### config.mk
export PLATFORM = ihp-sg13g2
export DESIGN_NAME = ex_multiplier
export DESIGN_NICKNAME = d
export VERILOG_FILES = /design/src/rtl/ex_multiplier.sv
export SDC_FILE = /design/constraint.sdc
export NUM_CORES = 1
export LEC_CHECK = 0
export BUFFER_PORTS_ARGS = -buffer_cell sg13g2_buf_2
export CAP_MARGIN = 0
export CORE_MARGIN = 20
export CORE_UTILIZATION = 25
export CTS_CLUSTER_DIAMETER = 80
export DETAILED_ROUTE_END_ITERATION = 12
export SYNTH_ARGS = -nofsm -noshare
export SYNTH_HDL_FRONTEND = slang
export SYNTH_SLANG_ARGS = --single-unit
### constraint.sdc
create_clock -name clk -period 8.1 [get_ports clk]
set_clock_uncertainty 0.2 [all_clocks]
set_input_delay 0 -clock clk [delete_from_list [all_inputs] [get_ports clk]]
set_output_delay 0 -clock clk [all_outputs]
set_load 0.005 [all_outputs]
### src/rtl/ex_multiplier.sv
// ex_multiplier
//   Multi-cycle 32x32 integer multiplier for the EX stage. It implements
//   MUL, MULH, MULHSU and MULHU. Each request takes exactly five busy
//   cycles before the single-cycle done pulse:
//     - four CALC cycles, each accumulating |a| x one byte of |b|
//     - one FIX cycle that applies the sign and selects the result half
//
// Ports
//   clk        rising-edge clock
//   rst        synchronous active-high reset
//   start      request a multiply (sampled on the rising edge)
//   alu_op     operation code; only the four MUL codes are accepted
//   op_a       rs1 operand
//   op_b       rs2 operand
//   flush      abort any operation in flight
//   busy       high in CALC and FIX; stalls the EX stage
//   done       one-cycle pulse while mul_result holds a fresh result
//   mul_result registered result; held until the next FIX load
module ex_multiplier (
   input  logic        clk,
   input  logic        rst,
   input  logic        start,
   input  logic [3:0]  alu_op,
   input  logic [31:0] op_a,
   input  logic [31:0] op_b,
   input  logic        flush,
   output logic        busy,
   output logic        done,
   output logic [31:0] mul_result
);

   localparam int unsigned DATA_W = 32;

   localparam logic [3:0] ALU_MUL    = 4'hA;
   localparam logic [3:0] ALU_MULH   = 4'hB;
   localparam logic [3:0] ALU_MULHSU = 4'hC;
   localparam logic [3:0] ALU_MULHU  = 4'hD;

   typedef enum logic [1:0] {
      IDLE = 2'd0,
      CALC = 2'd1,
      FIX  = 2'd2,
      DONE = 2'd3
   } state_t;

   state_t                  state;
   state_t                  state_next;

   logic [DATA_W-1:0]       a_mag;
   logic [DATA_W-1:0]       b_mag;
   logic                    negate;
   logic                    sel_hi;
   logic [1:0]              cnt;
   logic [2*DATA_W-1:0]     acc;

   logic                    is_mul;
   logic                    accept;
   logic                    sign_a;
   logic                    sign_b;
   logic [2*DATA_W-1:0]     fixed;

   // Magnitude of a possibly signed operand. 0x80000000 maps to 2^31,
   // which still fits in 32 unsigned bits, so no overflow special case.
   function automatic logic [DATA_W-1:0] magnitude(input logic signed [DATA_W-1:0] v,
                                                   input logic use_sign);
      logic signed [DATA_W-1:0] n;
      n = -v;
      if (use_sign && v[DATA_W-1])
         return $unsigned(n);
      else
         return $unsigned(v);
   endfunction

   function automatic logic [2*DATA_W-1:0] negate64(input logic [2*DATA_W-1:0] v);
      return ~v + {{(2*DATA_W-1){1'b0}}, 1'b1};
   endfunction

   // One radix-256 partial product: |a| x byte[k] of |b|, weighted by 2^(8k).
   function automatic logic [2*DATA_W-1:0] partial(input logic [DATA_W-1:0] a,
                                                   input logic [DATA_W-1:0] b,
                                                   input logic [1:0]        k);
      logic [7:0]          b_byte;
      logic [2*DATA_W-1:0] pp;
      b_byte = b[{k, 3'b000} +: 8];
      pp     = {{DATA_W{1'b0}}, a} * {{(2*DATA_W-8){1'b0}}, b_byte};
      return pp << {k, 3'b000};
   endfunction

   always_comb begin
      is_mul = (alu_op == ALU_MUL)    || (alu_op == ALU_MULH) ||
               (alu_op == ALU_MULHSU) || (alu_op == ALU_MULHU);
      accept = start && !flush && is_mul && ((state == IDLE) || (state == DONE));
      // op_a is unsigned only for MULHU; op_b is signed only for MUL/MULH.
      sign_a = op_a[DATA_W-1] && (alu_op != ALU_MULHU);
      sign_b = op_b[DATA_W-1] && ((alu_op == ALU_MUL) || (alu_op == ALU_MULH));
      fixed  = negate ? negate64(acc) : acc;
   end

   always_comb begin
      state_next = state;
      case (state)
         IDLE:    if (accept) state_next = CALC;
         CALC:    if (cnt == 2'd3) state_next = FIX;
         FIX:     state_next = DONE;
         DONE:    state_next = accept ? CALC : IDLE;
         default: state_next = IDLE;
      endcase
      if (flush)
         state_next = IDLE;
   end

   always_comb begin
      busy = (state == CALC) || (state == FIX);
      done = (state == DONE);
   end

   always_ff @(posedge clk) begin
      if (rst) begin
         state      <= IDLE;
         mul_result <= '0;
         cnt        <= '0;
         acc        <= '0;
         a_mag      <= '0;
         b_mag      <= '0;
         negate     <= 1'b0;
         sel_hi     <= 1'b0;
      end else begin
         state <= state_next;
         if (accept) begin
            a_mag  <= magnitude($signed(op_a), sign_a);
            b_mag  <= magnitude($signed(op_b), sign_b);
            negate <= sign_a ^ sign_b;
            sel_hi <= (alu_op != ALU_MUL);
            cnt    <= '0;
            acc    <= '0;
         end else if ((state == CALC) && !flush) begin
            acc <= acc + partial(a_mag, b_mag, cnt);
            cnt <= cnt + 2'd1;
         end else if ((state == FIX) && !flush) begin
            mul_result <= sel_hi ? fixed[2*DATA_W-1:DATA_W] : fixed[DATA_W-1:0];
         end
      end
   end

endmodule

After elaboration in Yosys (flattened, before gate mapping)
Cells that the tools add are included.
Cells by class
  add/sub/neg operators: 5
  multipliers: 1
  equal/unequal tests: 12
  shift-type cells: 2
  muxes and demuxes: 8
  bitwise gates (word level): 4
  reductions and logical operators: 20
Operator list (number)
  two-way mux 32 bit: 3
  adder 64 x 1 -> 64 bit, second input constant: 1
  adder 64 bit: 1
  two-way mux 64 bit: 1
  negation 32 bit: 2
  NOT 64 bit: 1
  << shifter 40 x 5 -> 64 bit: 1
  multiplier 32 x 8 -> 40 bit: 1
  variable part select 32 x 6 -> 8 bit: 1
  equality test 4 bit, second input constant: 4
  logical AND 1 bit: 9
  != test 4 bit, second input constant: 2
  case mux 2 bit (4 select lines): 1
  equality test 2 bit, second input constant: 3
  logical OR 1 bit: 5
  two-way mux 2 bit: 2
  != test 2 bit, second input constant: 2
  OR reduction 2 bit: 2
  AND reduction 3 bit: 1
  adder 2 x 1 -> 2 bit, second input constant: 1
  equality test 2 x 1 -> 1 bit, second input constant: 1
  logical NOT 2 bit: 1
  NOT 1 bit: 2
  AND reduction 2 bit: 1
  other kinds (3): 3
Word-level totals
  register bits: 166
  input bits: 72
  output and inout port bits: 34
  logic and storage cells: 60

Longest topological paths before layout
Gate-level depths: netlist of the first run.
  depth after elaboration: 8
  depth in mapped cells: 67
  mapped depth without buffers: 51

Worst setup path before layout of the first run
Ideal clock, no wire load.
  path kind: register to register
  from: register cnt[0]
  to: register acc[60]
  setup time: 0.125 ns
  arrival time: 6.822 ns
  data required time: 7.775 ns
  setup slack: 0.954 ns
  stages on the path, launching flop included: 64
  path buffers: 13
  clock period less this slack: 7.146 ns
  cell sequence: dfrbpq_1 buf_16 buf_16 buf_16 mux2_1 buf_8 buf_16 a22oi_1 xnor2_1 xnor2_1 buf_8 xor2_1 xnor2_1 xor2_1 xnor2_1 xor2_1 buf_8 nand4_1 [... 28 more ...] a21oi_2 o21ai_1 a21oi_1 o21ai_1 o21ai_1 nand2_1 and2_1 buf_4 a21o_1 buf_4 a21oi_2 o21ai_1 a21oi_2 nor3_1 o21ai_1 xnor2_1 or3_1 a21oi_2
Between the ends
  longest elaborated chain between the ends: 4
RTL lines
  start, declared: line 53  | logic [1:0] cnt;
  start signal, assigned: line 138  | cnt <= cnt + 2'd1;
  variable part select 32 x 6 -> 8 bit: line 84  | b_byte = b[{k, 3'b000} +: 8];
  multiplier 32 x 8 -> 40 bit: line 85  | pp = {{DATA_W{1'b0}}, a} * {{(2*DATA_W-8){1'b0}}, b_byte};
  << shifter 40 x 5 -> 64 bit *: line 86  | return pp << {k, 3'b000};
  adder 64 bit *: line 137  | acc <= acc + partial(a_mag, b_mag, cnt);
  end signal, assigned: line 137
  end, declared: line 54  | logic [2*DATA_W-1:0] acc;
Every way passes the cells marked *; elsewhere a longest branch is shown, timed or not.
A chain may end at the register's enable or synchronous reset.

Worst setup path in the final report of the first run
  from: register cnt[0]
  to: register acc[57]
Same word-level chain as after synthesis.

==> results, run 1 <==
- The run finished, with violations left.
- The final reports fail on fanout limit.
- Measured on the finished design, the core utilization comes to 28.3%.
- The largest individual stage delay along the critical path comes from the cell dfrbpq_2.
- The number of max-capacitance violations reported is 0.
- The start point of the critical path is cnt[0]$_SDFFE_PP0P_.
- After clock tree synthesis, the clock-pin slew on the worst setup and hold paths is 0.02 ns.
- After detailed routing, the average wire length per cell comes to 25.0 um.
- The count of synthesis-stage warnings from yosys is 1.
- The first detailed-routing pass took 5 iterations.
- In this run the clock root is driven by a buf_16.
- The number of fillers in the final layout is 13400.
- STA puts the critical path data required time at 8.08 ns.
- The Metal2 usage is 12.9%.
- At the pin with the least slew margin, the transition time is 0.670 ns.
- The number of I/O pins is 106.
- The via count of the first global-routing pass is 27600.
- The post-synthesis simple-gate area fraction is 29.7%.
- Timing would allow up to around 0.13 GHz.
- The average footprint of a synthesized cell is 11.5 sq um.
- The max-fanout violation count is 1.
- The global routing's busiest layer is Metal2.
- The mapped netlist covers 49300 sq um.
- The number of library cell types mapped by synthesis is 42.
- The wire-length estimate of the detail-placed layout is roughly 94 mm.
- The setup slack at placement is -0.122 ns.
- The commonest cells after synthesis are 614 x nand2_1, 432 x o21ai_1, 412 x nor2_1.
- After detailed routing, the number of vias per cell comes to 6.17.
- The detail route stage leaves a number of antenna-violating nets equal to 0.
- The tightest slew margin relative to the limit is 73.3%.
- The startpoint of the tightest hold check path is mul_result[29]$_SDFFE_PP0P_.
- The number of diodes added for antenna fixing is 0.
- Adding up every negative setup slack in the final design gives 0 ns.
- After global routing the overflow that remains totals 0.
- The count of unresolved DRC violations after routing is 0.
- The wire length of the first global-routing pass is 176 mm.
- The area growth from synthesis to final layout is 11.9%.
- The number of antenna violations at the first check in global routing is 0.
- The number of well-tap cells placed is 0.
- The number of hold violations in the final report is 0.
- Sorting the synthesized cells by area gives the leading types as dfrbpq_1 17%, xnor2_1 12%, nand2_1 9.0%, o21ai_1 8.0%, xor2_1 6.3%.
- The Metal4 routing resource usage after global routing is 0.259%.
- In this run the tool buffered the top-level ports with 105 buffer cells.
- Setup violations remaining at the end of the flow were counted as 0.
- Summed over all nets, wire length on Metal4 after detailed routing comes to 5.59 mm.
- The most common flop cell mapped by yosys is dfrbpq_1.
- Setup repair after global routing could not meet its margin everywhere.
- The die height is slightly below 500 um.
- The detailed router placed ~29000 vias in this run.
- The max-slew violation total from the final report came to 0.
- Dividing total power by cell area gives a power density of 48.4 nW/um^2.
- The maximum number of buffers from clock root to sink is 3.
- The routed length on Metal2 is 53.8 mm.
- The fraction of synthesized cell area in xor and xnor cells is 18.3%.
- The Metal3 track demand over resource is 11.3%.
- The initial cell density of the core is 25.3%.
- The endpoint arrival time on the critical path is approximately 7.9 ns.
- The placer's final routability congestion estimate is 0.536.
- Summed over all instances, the cell type with the most area after synthesis is dfrbpq_1.
- The kind of end point of the critical path is a register.
- In the detailed route, the total length drawn on Metal3 is 58.2 mm.
- In this run the worst path has a maximum fanout of 8.
- Row generation in the floorplan step produced 116 rows.
- The critical path is of the reg -> reg type.
- The worst path buffer plus inverter count is 16.
- The path category of the worst min-delay check is reg -> reg.
- The worst vdd rail ir drop is 3.83 mV.
- The static leakage is 8950 nW.
- In the final layout, the share of cells above drive strength 1 is around 7.0%.
- The number of storage elements in the synthesis netlist is approximately 170.
- Counting stages on the worst path, the most repeated cell is o21ai_1.
- The clock net in this run drives a total of 166 sinks.
- The kind of start point of the critical path is a register.
- Counting the buffers created by CTS gives 49.
- Among cell families on the critical path, the largest total delay comes from compound AO/OA/AOI/OAI gates.
- The delay of the slowest cell on the worst path is 0.23 ns.
- Summing the areas of all compound-gate instances in the mapped netlist gives 21.8% of the synthesized area.
- The portion of the post-synthesis area used by sequential elements is 16.5%.
- The gate count of the mapped netlist is 4296.
- The final worst-path setup slack is roughly 0.19 ns.
- The worst register-to-register path begins at cnt[0]$_SDFFE_PP0P_.
- The dominant combinational cell family by area after synthesis is simple AND/OR/NAND/NOR gates.
- CTS built an H-tree with a depth of 5.
- Entering global routing, the biggest net connects 17 pins.
- The overall die area is 234000 sq um.
- For this block, the initial DRC count from the detailed router was between 1500 and 2000.
- The worst hold slack after final layout is 0.0948 ns.
- TritonCTS built the clock tree.
- The floorplan step set the die width to 484 um.
- The share of synthesized area in the top cell type comes to between 10% and 20%.
- The most common cell in the synthesized netlist is nand2_1.
- The net count reported at finish is 4809.
- Measured against the total synthesized area, the mux share comes to 2.47%.
- The final wirelength is 118 mm.
- At the later pin of the worst-skew pair, clock insertion delay measures approximately 0.31 ns.
- For this run, the total global-route usage over all layers was measured as 6.12%.
- Subtracting the final worst setup slack from the clock period gives 7.91 ns.
- The placeable core region is 194000 sq um.
- The part of the cycle the worst path needs is a little over nine tenths.
[final cells by class]
type / count / area [sq um] / share of cell area [%]
flip-flops and latches: 166 / 8140 / 14.8
multi-input cells: 3500 / 35800 / 65.0
clock buffers: 49 / 2220 / 4.03
repair buffers: 750 / 7140 / 12.9
tie cells: 166 / 1200 / 2.19
inverters: 104 / 570 / 1.03
clock inverters: 6 / 32.7 / 0.0592
[worst reg2reg max path: cells and delay by family (launching register included)]
| kind | cells | stage delay, ns |
|---|---|---|
| and+or+nand+nor | 10 | 1.19 |
| muxes | 2 | 0.37 |
| DFF | 1 | 0.23 |
| buffers and inverters | 16 | 1.59 |
| xor gates and xnor gates | 4 | 0.64 |
| AOI/OAI and AO/OA | 32 | 3.55 |
[cell usage in the layout (no fill, tap or decap), drive strengths merged]
cell type / count
buf: 677
nand2: 619
o21ai: 432
nor2: 415
xnor2: 407
a21oi: 302
xor2: 215
tiehi: 166
dfrbpq: 166
a22oi: 151
and2: 130
dlygate4sd3: 122
nand3: 116
nand2b: 111
inv: 110
a21o: 104
nor2b: 97
or2: 74
a221oi: 70
nor3: 69
mux2: 44
nand4: 43
or3: 26
and3: 21
nand3b: 14
mux4: 11
nor4: 11
and4: 10
or4: 8
[sequential cells by signal (all words and copies together) (netlist names)]
register and flops:
cnt 2, acc 64, sel_hi 1, mul_result 32, negate 1, a_mag 32, b_mag 32, state 2
[report_power, final]
group / switching (mW) / internal, mW
Combinational: 0.141 / 0.123
Clock: 0.377 / 0.879
Sequential: 0.0111 / 1.13
[routing by layer]
layer / part of all wire (%) / vias up
Metal5: 0.74 / -
Metal4: 4.7 / 52
Metal3: 49 / 950
Metal2: 45 / 13200
Metal1: - / 15000
[through the flow]
stage          instance area, sq um  instances  total power, mW
3_5_place_dp                  48800       4353             1.35
4_1_cts                       53100       4536             2.66
3_3_place_gp                  48800       4353             1.35
5_1_grt                       55100       4741             2.74
2_1_floorplan                 50500       4461             1.29
6_report                      55100       4741             2.67
[cell families after synthesis]
family,count (synthesis)
buffers and inverters,629
AND/OR/NAND/NOR,1764
multiplexers,55
XOR/XNOR,622
flip-flops,166
AO/OA/AOI/OAI,1059
other,1
[final timing paths]
kind,to,slack (ns),depth (start not counted)
worst max register to register,acc[57]$_SDFFE_PP0P_,0.19,64
worst max-delay path,acc[57]$_SDFFE_PP0P_,0.19,64
worst min register to register,mul_result[29]$_SDFFE_PP0P_,0.09,2
worst min-delay path,mul_result[29]$_SDFFE_PP0P_,0.09,2
[timing repair]
item / in CTS / in global routing
hold buffers: 122 / 0
endpoints found under the hold margin: 115 / 0
gates resized for setup: 0 / 99
pin swaps: 5 / 202
setup buffers: 6 / 206
endpoints found under the setup margin: 3 / 13
(Power assumes the default switching activity.)
==> run 2, diff against run 1 <==
--- a/config.mk
+++ b/config.mk
@@ -5,12 +5,13 @@
 export SDC_FILE = /design/constraint.sdc
 export NUM_CORES = 1
 export LEC_CHECK = 0
-export BUFFER_PORTS_ARGS = -buffer_cell sg13g2_buf_2
+export ABC_AREA = 1
 export CAP_MARGIN = 0
 export CORE_MARGIN = 20
 export CORE_UTILIZATION = 25
 export CTS_CLUSTER_DIAMETER = 80
 export DETAILED_ROUTE_END_ITERATION = 12
+export DONT_BUFFER_PORTS = 1
 export SYNTH_ARGS = -nofsm -noshare
 export SYNTH_HDL_FRONTEND = slang
 export SYNTH_SLANG_ARGS = --single-unit
==> results, run 2 <==
- The flow ran to the end, but the final reports show violations.
- The final reports fail on hold timing, fanout limit.
- The worst hold slack after final layout is -0.0296 ns.
- The number of storage elements in the synthesis netlist is approximately 170.
- The core region is 168000 sq um.
- After detailed routing, the Metal3 layer carries 41.9 mm of wire.
- The total number of placement rows is 108.
- For this configuration, the core starts out at a cell density of 25.2%.
- Summed over all nets, the switching power comes to 512 uW.
- The max-fanout violation count came to 1.
- The share of synthesized area in the top cell type comes to between 10% and 20%.
- Using the TritonRoute via totals, the vias-per-cell ratio works out to between 5 and 6.
- The startpoint of the tightest hold check path is alu_op[2].
- The max-slew violation total from the final report came to 0.
- Summing the sequential cell areas from Yosys gives about a fifth of the chip area.
- The number of antenna violations at the first check in global routing was 4.
- The proportion of power drawn by combinational gates is 9.4%.
- The number of library cell types mapped by synthesis is 40.
- The die is roughly 450 um tall.
- On the critical path, the stage with the largest delay is an instance of dfrbpq_1.
- The final wirelength is between 100 and 150 mm.
- During tapcell insertion the tool placed 0 well taps.
- Setup violations remaining at the end of the flow were counted as 0.
- The cell seen most often among critical-path stages is nand2_2.
- Of the total power, the share spent switching nets is 19.4%.
- For this block, wires on Metal2 add up to around 54 mm.
- The via count of the first global-routing pass is 23200.
- For this run, the number of Yosys warnings is 1.
- After detailed routing, the average wire length per cell comes to 25.2 um.
- For this run, design rule violations remaining after detail routing come to 0.
- The kind of critical path is reg -> reg.
- After the first detailed-routing iteration, the DRC count stood at 1327.
- The flip-flop count of the largest register after layout is 64.
- At the worst endpoint, the required time is slightly above 8 ns.
- The largest single stage delay on the critical path is 0.34 ns.
- By area the synthesized netlist is led by dfrbpq_1 19%, nand2_1 9.5%, xor2_1 8.8%, nor2_1 7.7%, xnor2_1 7.4%.
- Cell internal power was estimated by the tool at ~2.1 mW.
- The clock tree from TritonCTS is done.
- The layout has 11800 filler cells.
- The sum of negative setup slack is 0 ns.
- The achievable clock frequency is 0.138 GHz.
- Summed over all cells, the static leakage comes to 7780 nW.
- The cell count after synthesis came out at between 3000 and 4000.
- Cells fill a little over a quarter of the core in the end.
- The count of clock tree sinks is around 170.
- The post-synth design cell area is 42300 sq um.
- Data on the critical path arrives at its endpoint at 7.20 ns.
- The clock tree synthesis step divided the H-tree into 5 levels.
- The residual overflow from global routing is 0.
- nand2_1 is the most common cell in the netlist.
- The clock network is responsible for 47.1% of the overall power.
- The final critical-path required period is 7.23 ns.
- Setup repair after global routing left no endpoint under its margin.
- The congestion estimate from routability-driven global placement came to 0.494.
- Registers take roughly 8100 sq um.
- From synthesis to final layout, the design area changed by 8.70%.
- The clock slew seen by the registers of the worst setup and hold paths is ~0.030 ns.
- Sorting the synthesized cells by how often they occur yields 553 x nand2_1, 448 x nor2_1, 331 x a21oi_1.
- At the pin with the least slew margin, the transition time is 0.678 ns.
- The floorplan step defined a die boundary enclosing 203000 sq um.
- The top cell type by total area after synthesis is dfrbpq_1.
- The start point of the critical path is cnt[0]$_SDFFE_PP0P_.
- The sum of internal, switching and leakage power is 2.63 mW.
- The largest net degree at the start of global routing is 17.
- The floorplan step set the die width to 451 um.
- In this run, post-CTS repair resized a total of 0 instances.
- The kind of end point of the critical path is a register.
- The number of I/O pins is 106.
- The path class of the tightest hold or removal check is in -> reg.
- The number of hold violations in the final report came to 1.
- The areal power density over the cells is 57.4 nW/um^2.
- The number of CTS-inserted buffers is 49.
- Measured against its own limit, the worst slew margin works out to 73.0%.
- The maximum number of buffers from clock root to sink is 3.
- The clock insertion delay at the later pin of the skew report is approximately 0.31 ns.
- The fraction of final layout cells sized beyond drive strength 1 is 8.54%.
- The clock root buffer master is buf_16.
- At the end of the flow, the number of nets in the layout was just over 4000.
- The startpoint of the lowest-slack register-to-register path is cnt[0]$_SDFFE_PP0P_.
- Along the worst path, the maximum fanout reaches 7.
- The first TritonRoute pass finished after 5 iterations.
- The first global-routing pass estimated 155 mm of wire.
- The routed wire length on Metal4 is 4.52 mm.
- STA classifies the critical path startpoint as a register.
- The top cell types in the final layout, fill and taps aside, are 553 x nand2_1, 448 x nor2_1, 331 x a21oi_1.
- Once detail routing completed, the nets flagged for antenna violations numbered 0.
- The most common cell after layout, fill and taps aside is nand2_1.
- The HPWL after detailed placement is 85.5 mm.
- For this block, the via count after detailed routing is 23700.
- The worst-case IR drop observed on VDD is 1.90 mV.
- Sequential cells account for 43.4% of the total power.
- After layout, the worst path uses 89.2% of the clock period.
- The global-route usage over all layers is 6.41%.
- Max-cap violations in this run came to 0.
- The average footprint of a synthesized cell is 11.4 sq um.
- The most common flop cell mapped by yosys is dfrbpq_1.
- The area used by multi-input combinational logic is 29100 sq um.
- Buffers placed on the I/O ports in this run total 0.
- More flip-flops sit in one register than any other, and that register is acc.
run 2: cells by family after synthesis:
kind of cell,count (synthesis),share of synthesized area [%]
xor gates and xnor gates,473,16.3
and+or+nand+nor,1804,36.0
DFF,166,19.2
buffers and inverters,554,11.9
AOI/OAI and AO/OA,712,16.6
other,1,0.0172
run 2: timing repair:
item                                    4_1_cts  5_1_grt
setup buffers                                 0        0
hold buffers                                125        0
hold endpoints to repair                     83        0
endpoints found under the setup margin        0        0
run 2: power groups by stage:
| stage | Clock, mW | Combinational (mW) | Sequential [mW] |
|---|---|---|---|
| floorplan | 0 | 0.166 | 1.14 |
| global placement | 0 | 0.189 | 1.15 |
| detailed placement | 0 | 0.191 | 1.15 |
| CTS | 1.24 | 0.246 | 1.14 |
| global route | 1.28 | 0.275 | 1.15 |
| finish | 1.24 | 0.248 | 1.14 |
run 2: path summary, 6_finish.rpt:
path                                               end  slack (ns)  cells after the start
worst max register to register    acc[62]$_SDFFE_PP0P_        0.87                     73
worst min-delay path               sel_hi$_SDFFE_PP0P_       -0.03                      4
worst min register to register  b_mag[29]$_SDFFE_PP0P_        0.12                      2
worst max-delay path              acc[62]$_SDFFE_PP0P_        0.87                     73
run 2: critical path: cells and delay by family, from the launching register on:
| family | cells | cell delay [ns] |
|---|---|---|
| and+or+nand+nor | 65 | 5.25 |
| buffers and inverters | 3 | 0.64 |
| AOI/OAI and AO/OA | 4 | 0.45 |
| xor gates and xnor gates | 1 | 0.19 |
| DFF | 1 | 0.34 |
run 2: metrics by stage:
stage	setup slack (ns)	cells	instance area [sq um]
2_1_floorplan	2.50	3875	43400
3_3_place_gp	1.16	3826	41600
3_5_place_dp	1.01	3826	41600
4_1_cts	0.964	4006	45900
5_1_grt	0.123	4009	45900
6_report	0.874	4009	45900
run 2: layout make-up:
type                    count  share of cell area (%)
multi-input cells        2989                    63.4
diodes                      3                  0.0356
clock inverters             6                  0.0711
repair buffers            290                    7.05
inverters                 340                    4.30
clock buffers              49                    4.84
flip-flops and latches    166                    17.7
tie cells                 166                    2.62
run 2: per-layer routing:
layer / up-vias / share of wire (%) / GRT usage (%)
Metal2: 10600 / 54 / 16.3
Metal1: 12400 / - / -
Metal3: 661 / 41 / 9.80
Metal5: - / 0.20 / 0.0183
Metal4: 19 / 4.5 / 0.123
==> run 3, diff against run 2 <==
--- a/config.mk
+++ b/config.mk
@@ -6,12 +6,13 @@
 export NUM_CORES = 1
 export LEC_CHECK = 0
 export ABC_AREA = 1
+export BUFFER_PORTS_ARGS = -buffer_cell sg13g2_buf_2
 export CAP_MARGIN = 0
 export CORE_MARGIN = 20
 export CORE_UTILIZATION = 25
 export CTS_CLUSTER_DIAMETER = 80
 export DETAILED_ROUTE_END_ITERATION = 12
-export DONT_BUFFER_PORTS = 1
+export SETUP_SLACK_MARGIN = 0.2
 export SYNTH_ARGS = -nofsm -noshare
 export SYNTH_HDL_FRONTEND = slang
 export SYNTH_SLANG_ARGS = --single-unit
==> constraint.sdc (replaced) <==
create_clock -name clk -period 8.1 [get_ports clk]
set_clock_uncertainty 0.2 [all_clocks]
set_input_delay 2.025 -clock clk [delete_from_list [all_inputs] [get_ports clk]]
set_output_delay 2.025 -clock clk [all_outputs]
set_load 0.005 [all_outputs]
==> results, run 3 (synthesized netlist as in run 2, its figures left out) <==
- The first global-routing pass estimated 154 mm of wire.
- The worst setup path is of the reg -> reg kind.
- The number of hold violations in the final report is 0.
- On the final layout, the worst hold slack is roughly 0.10 ns.
- The via count of the first global-routing pass is 23100.
- The minimum setup slack among reg-to-reg paths is ~1.1 ns.
- The count of buffers from port buffering is 105.
- In the final routing, the length of wire on Metal2 measures 54.1 mm.
- The delay of the slowest cell on the worst path is between 0.2 and 0.3 ns.
- The estimated wirelength of the detail-placed design is around 85 mm.
- After floorplanning, the core was sized to cover ~170000 sq um.
- Summing all flip-flop and latch instances after layout gives 8130 sq um.
- Measured along the y axis, the die boundary spans 451 um.
- The flip-flop count of the largest register after layout is 64.
- After detailed routing, the total wire length is 100 mm.
- After the first detailed-routing iteration, the DRC count stood at 1360.
- The Metal3 wire length is ~41 mm.
- Setup total negative slack on the finished layout was measured at 0 ns.
- After clock tree synthesis, the repair step resized 0 gates.
- The path category of the worst min-delay check is reg -> reg.
- The final critical-path required period is 7.04 ns.
- After clock tree synthesis, the clock-pin slew on the worst setup and hold paths is 0.02 ns.
- The routed wire length on Metal4 is 4.71 mm.
- The global-route usage over all layers is 6.33%.
- The final reports fail on fanout limit.
- The max-slew violation total from the final report is 0.
- Leaving out fill and tap cells, the most frequent cell in the layout is nand2_1.
- The count of clock tree sinks is 166.
- The cell seen most often among critical-path stages is nand2_2.
- The number of failing setup endpoints in the final timing report is 0.
- The top cell types in the final layout, fill and taps aside, are 553 x nand2_1, 448 x nor2_1, 331 x a21oi_1.
- The die covers 203000 sq um.
- The number of I/O pins is between 100 and 150.
- The count of unresolved DRC violations after routing is 0.
- Of all nets on the critical path, the largest fanout is 7.
- The kind of start point of the critical path is a register.
- Data on the critical path is required at its endpoint by 8.08 ns.
- The largest register by flop count is acc.
- The number of hold buffers added after CTS was 0.
- In the final layout, the multi-input gates occupy ~29000 sq um.
- The number of buffers inserted to repair setup after CTS is 0.
- The worst vdd rail ir drop is 2.74 mV.
- The number of antenna violations at the first check in global routing is 3.
- The transition time of the tightest slew-check pin is 0.813 ns.
- Fill cells in the final layout number roughly 12000.
- The areal power density over the cells is 57.9 nW/um^2.
- For this run the aggregate overflow at the end of global routing stands at 0.
- The floorplan step set the die width to 451 um.
- Entering global routing, the biggest net connects 17 pins.
- In the final design database the tool counted 4055 nets.
- The clock insertion delay at the later pin of the skew report is around 0.31 ns.
- The number of diodes added for antenna fixing is 0.
- In this run the core area contains 108 standard-cell rows.
- The clock tree synthesis step divided the H-tree into 5 levels.
- The worst pin sits at a relative slew slack of between 60% and 70%.
- Setup repair after global routing left no endpoint under its margin.
- The clock root buffer master is buf_16.
- The part of the cycle the worst path needs is 86.9%.
- The number of CTS-inserted buffers is 49.
- During tapcell insertion the tool placed 0 well taps.
- The detailed-route vias per instance is just under 6.
- The number of max-capacitance violations reported is 0.
- Static timing analysis puts the maximum clock frequency at 0.142 GHz.
- Dividing the detail-routed wire length by the instance count gives roughly 25 um.
- The routed layout has ~24000 vias.
- The standard cell with the maximum stage delay on the critical path is buf_1.
- Compared with the post-synthesis result, the final layout area differs by 6.11%.
- The run finished, with violations left.
- In the final layout, the share of cells above drive strength 1 is 11.2%.
- The placer's final routability congestion estimate is around 0.51.
- The initial cell density of the core is around a quarter.
- The first-pass detailed-route iteration total is 5.
- The worst setup path is captured at a register.
- The analysis attributes to cell leakage a power of around 8000 nW.
- The detail route stage leaves a number of antenna-violating nets equal to 0.
- For the worst setup path, the data arrival time is 7.02 ns.
- TritonCTS built the clock tree.
- The max-fanout violation count is 1.
- The longest clock path from root to sink contains 3 buffers.
[run 3: layout make-up]
type,count,area share (%)
clock buffers,49,4.96
clock inverters,6,0.0729
inverters,340,4.41
multi-input cells,2989,64.9
flip-flops and latches,166,18.1
tie cells,166,2.69
repair buffers,271,4.81
[run 3: path summary, 6_finish.rpt]
check	startpoint	cells past startpoint	end
worst max register to register	cnt[0]$_SDFFE_PP0P_	71	acc[62]$_SDFFE_PP0P_
worst min register to register	mul_result[25]$_SDFFE_PP0P_	2	mul_result[25]$_SDFFE_PP0P_
worst min-delay path	mul_result[25]$_SDFFE_PP0P_	2	mul_result[25]$_SDFFE_PP0P_
worst max-delay path	cnt[0]$_SDFFE_PP0P_	71	acc[62]$_SDFFE_PP0P_
[run 3: through the flow]
step | power [mW] | std cells | setup WS (ns) | utilization [%] | area (sq um)
after global placement | 1.36 | 3932 | 1.11 | 25.4 | 42600
final | 2.59 | 3987 | 1.06 | 26.7 | 44800
after CTS | 2.60 | 3987 | 0.971 | 26.7 | 44800
after global routing | 2.67 | 3987 | 0.225 | 26.7 | 44800
after floorplan | 1.31 | 3875 | 2.50 | - | 43400
after detailed placement | 1.36 | 3932 | 0.986 | 25.4 | 42600
[run 3: worst max-delay path: cells and delay by family, from the launching register on]
kind                   cells  cell delay (ns)
flip-flops                 1             0.20
AND/OR/NAND/NOR           59             4.96
AO/OA/AOI/OAI              6             0.67
XOR/XNOR                   1             0.19
buffers and inverters      5             0.69
[run 3: report_power, final]
part,switching [mW],internal [mW]
combinational,0.140,0.0717
clock,0.352,0.878
sequential,0.0135,1.13
[run 3: metal layers]
| metal | global-route usage (%) | vias up | share of wire (%) |
|---|---|---|---|
| Metal5 | 0 | - | 0.10 |
| Metal4 | 0.0798 | 17 | 4.7 |
| Metal3 | 9.55 | 594 | 41 |
| Metal2 | 16.3 | 10500 | 54 |
| Metal1 | - | 12400 | - |
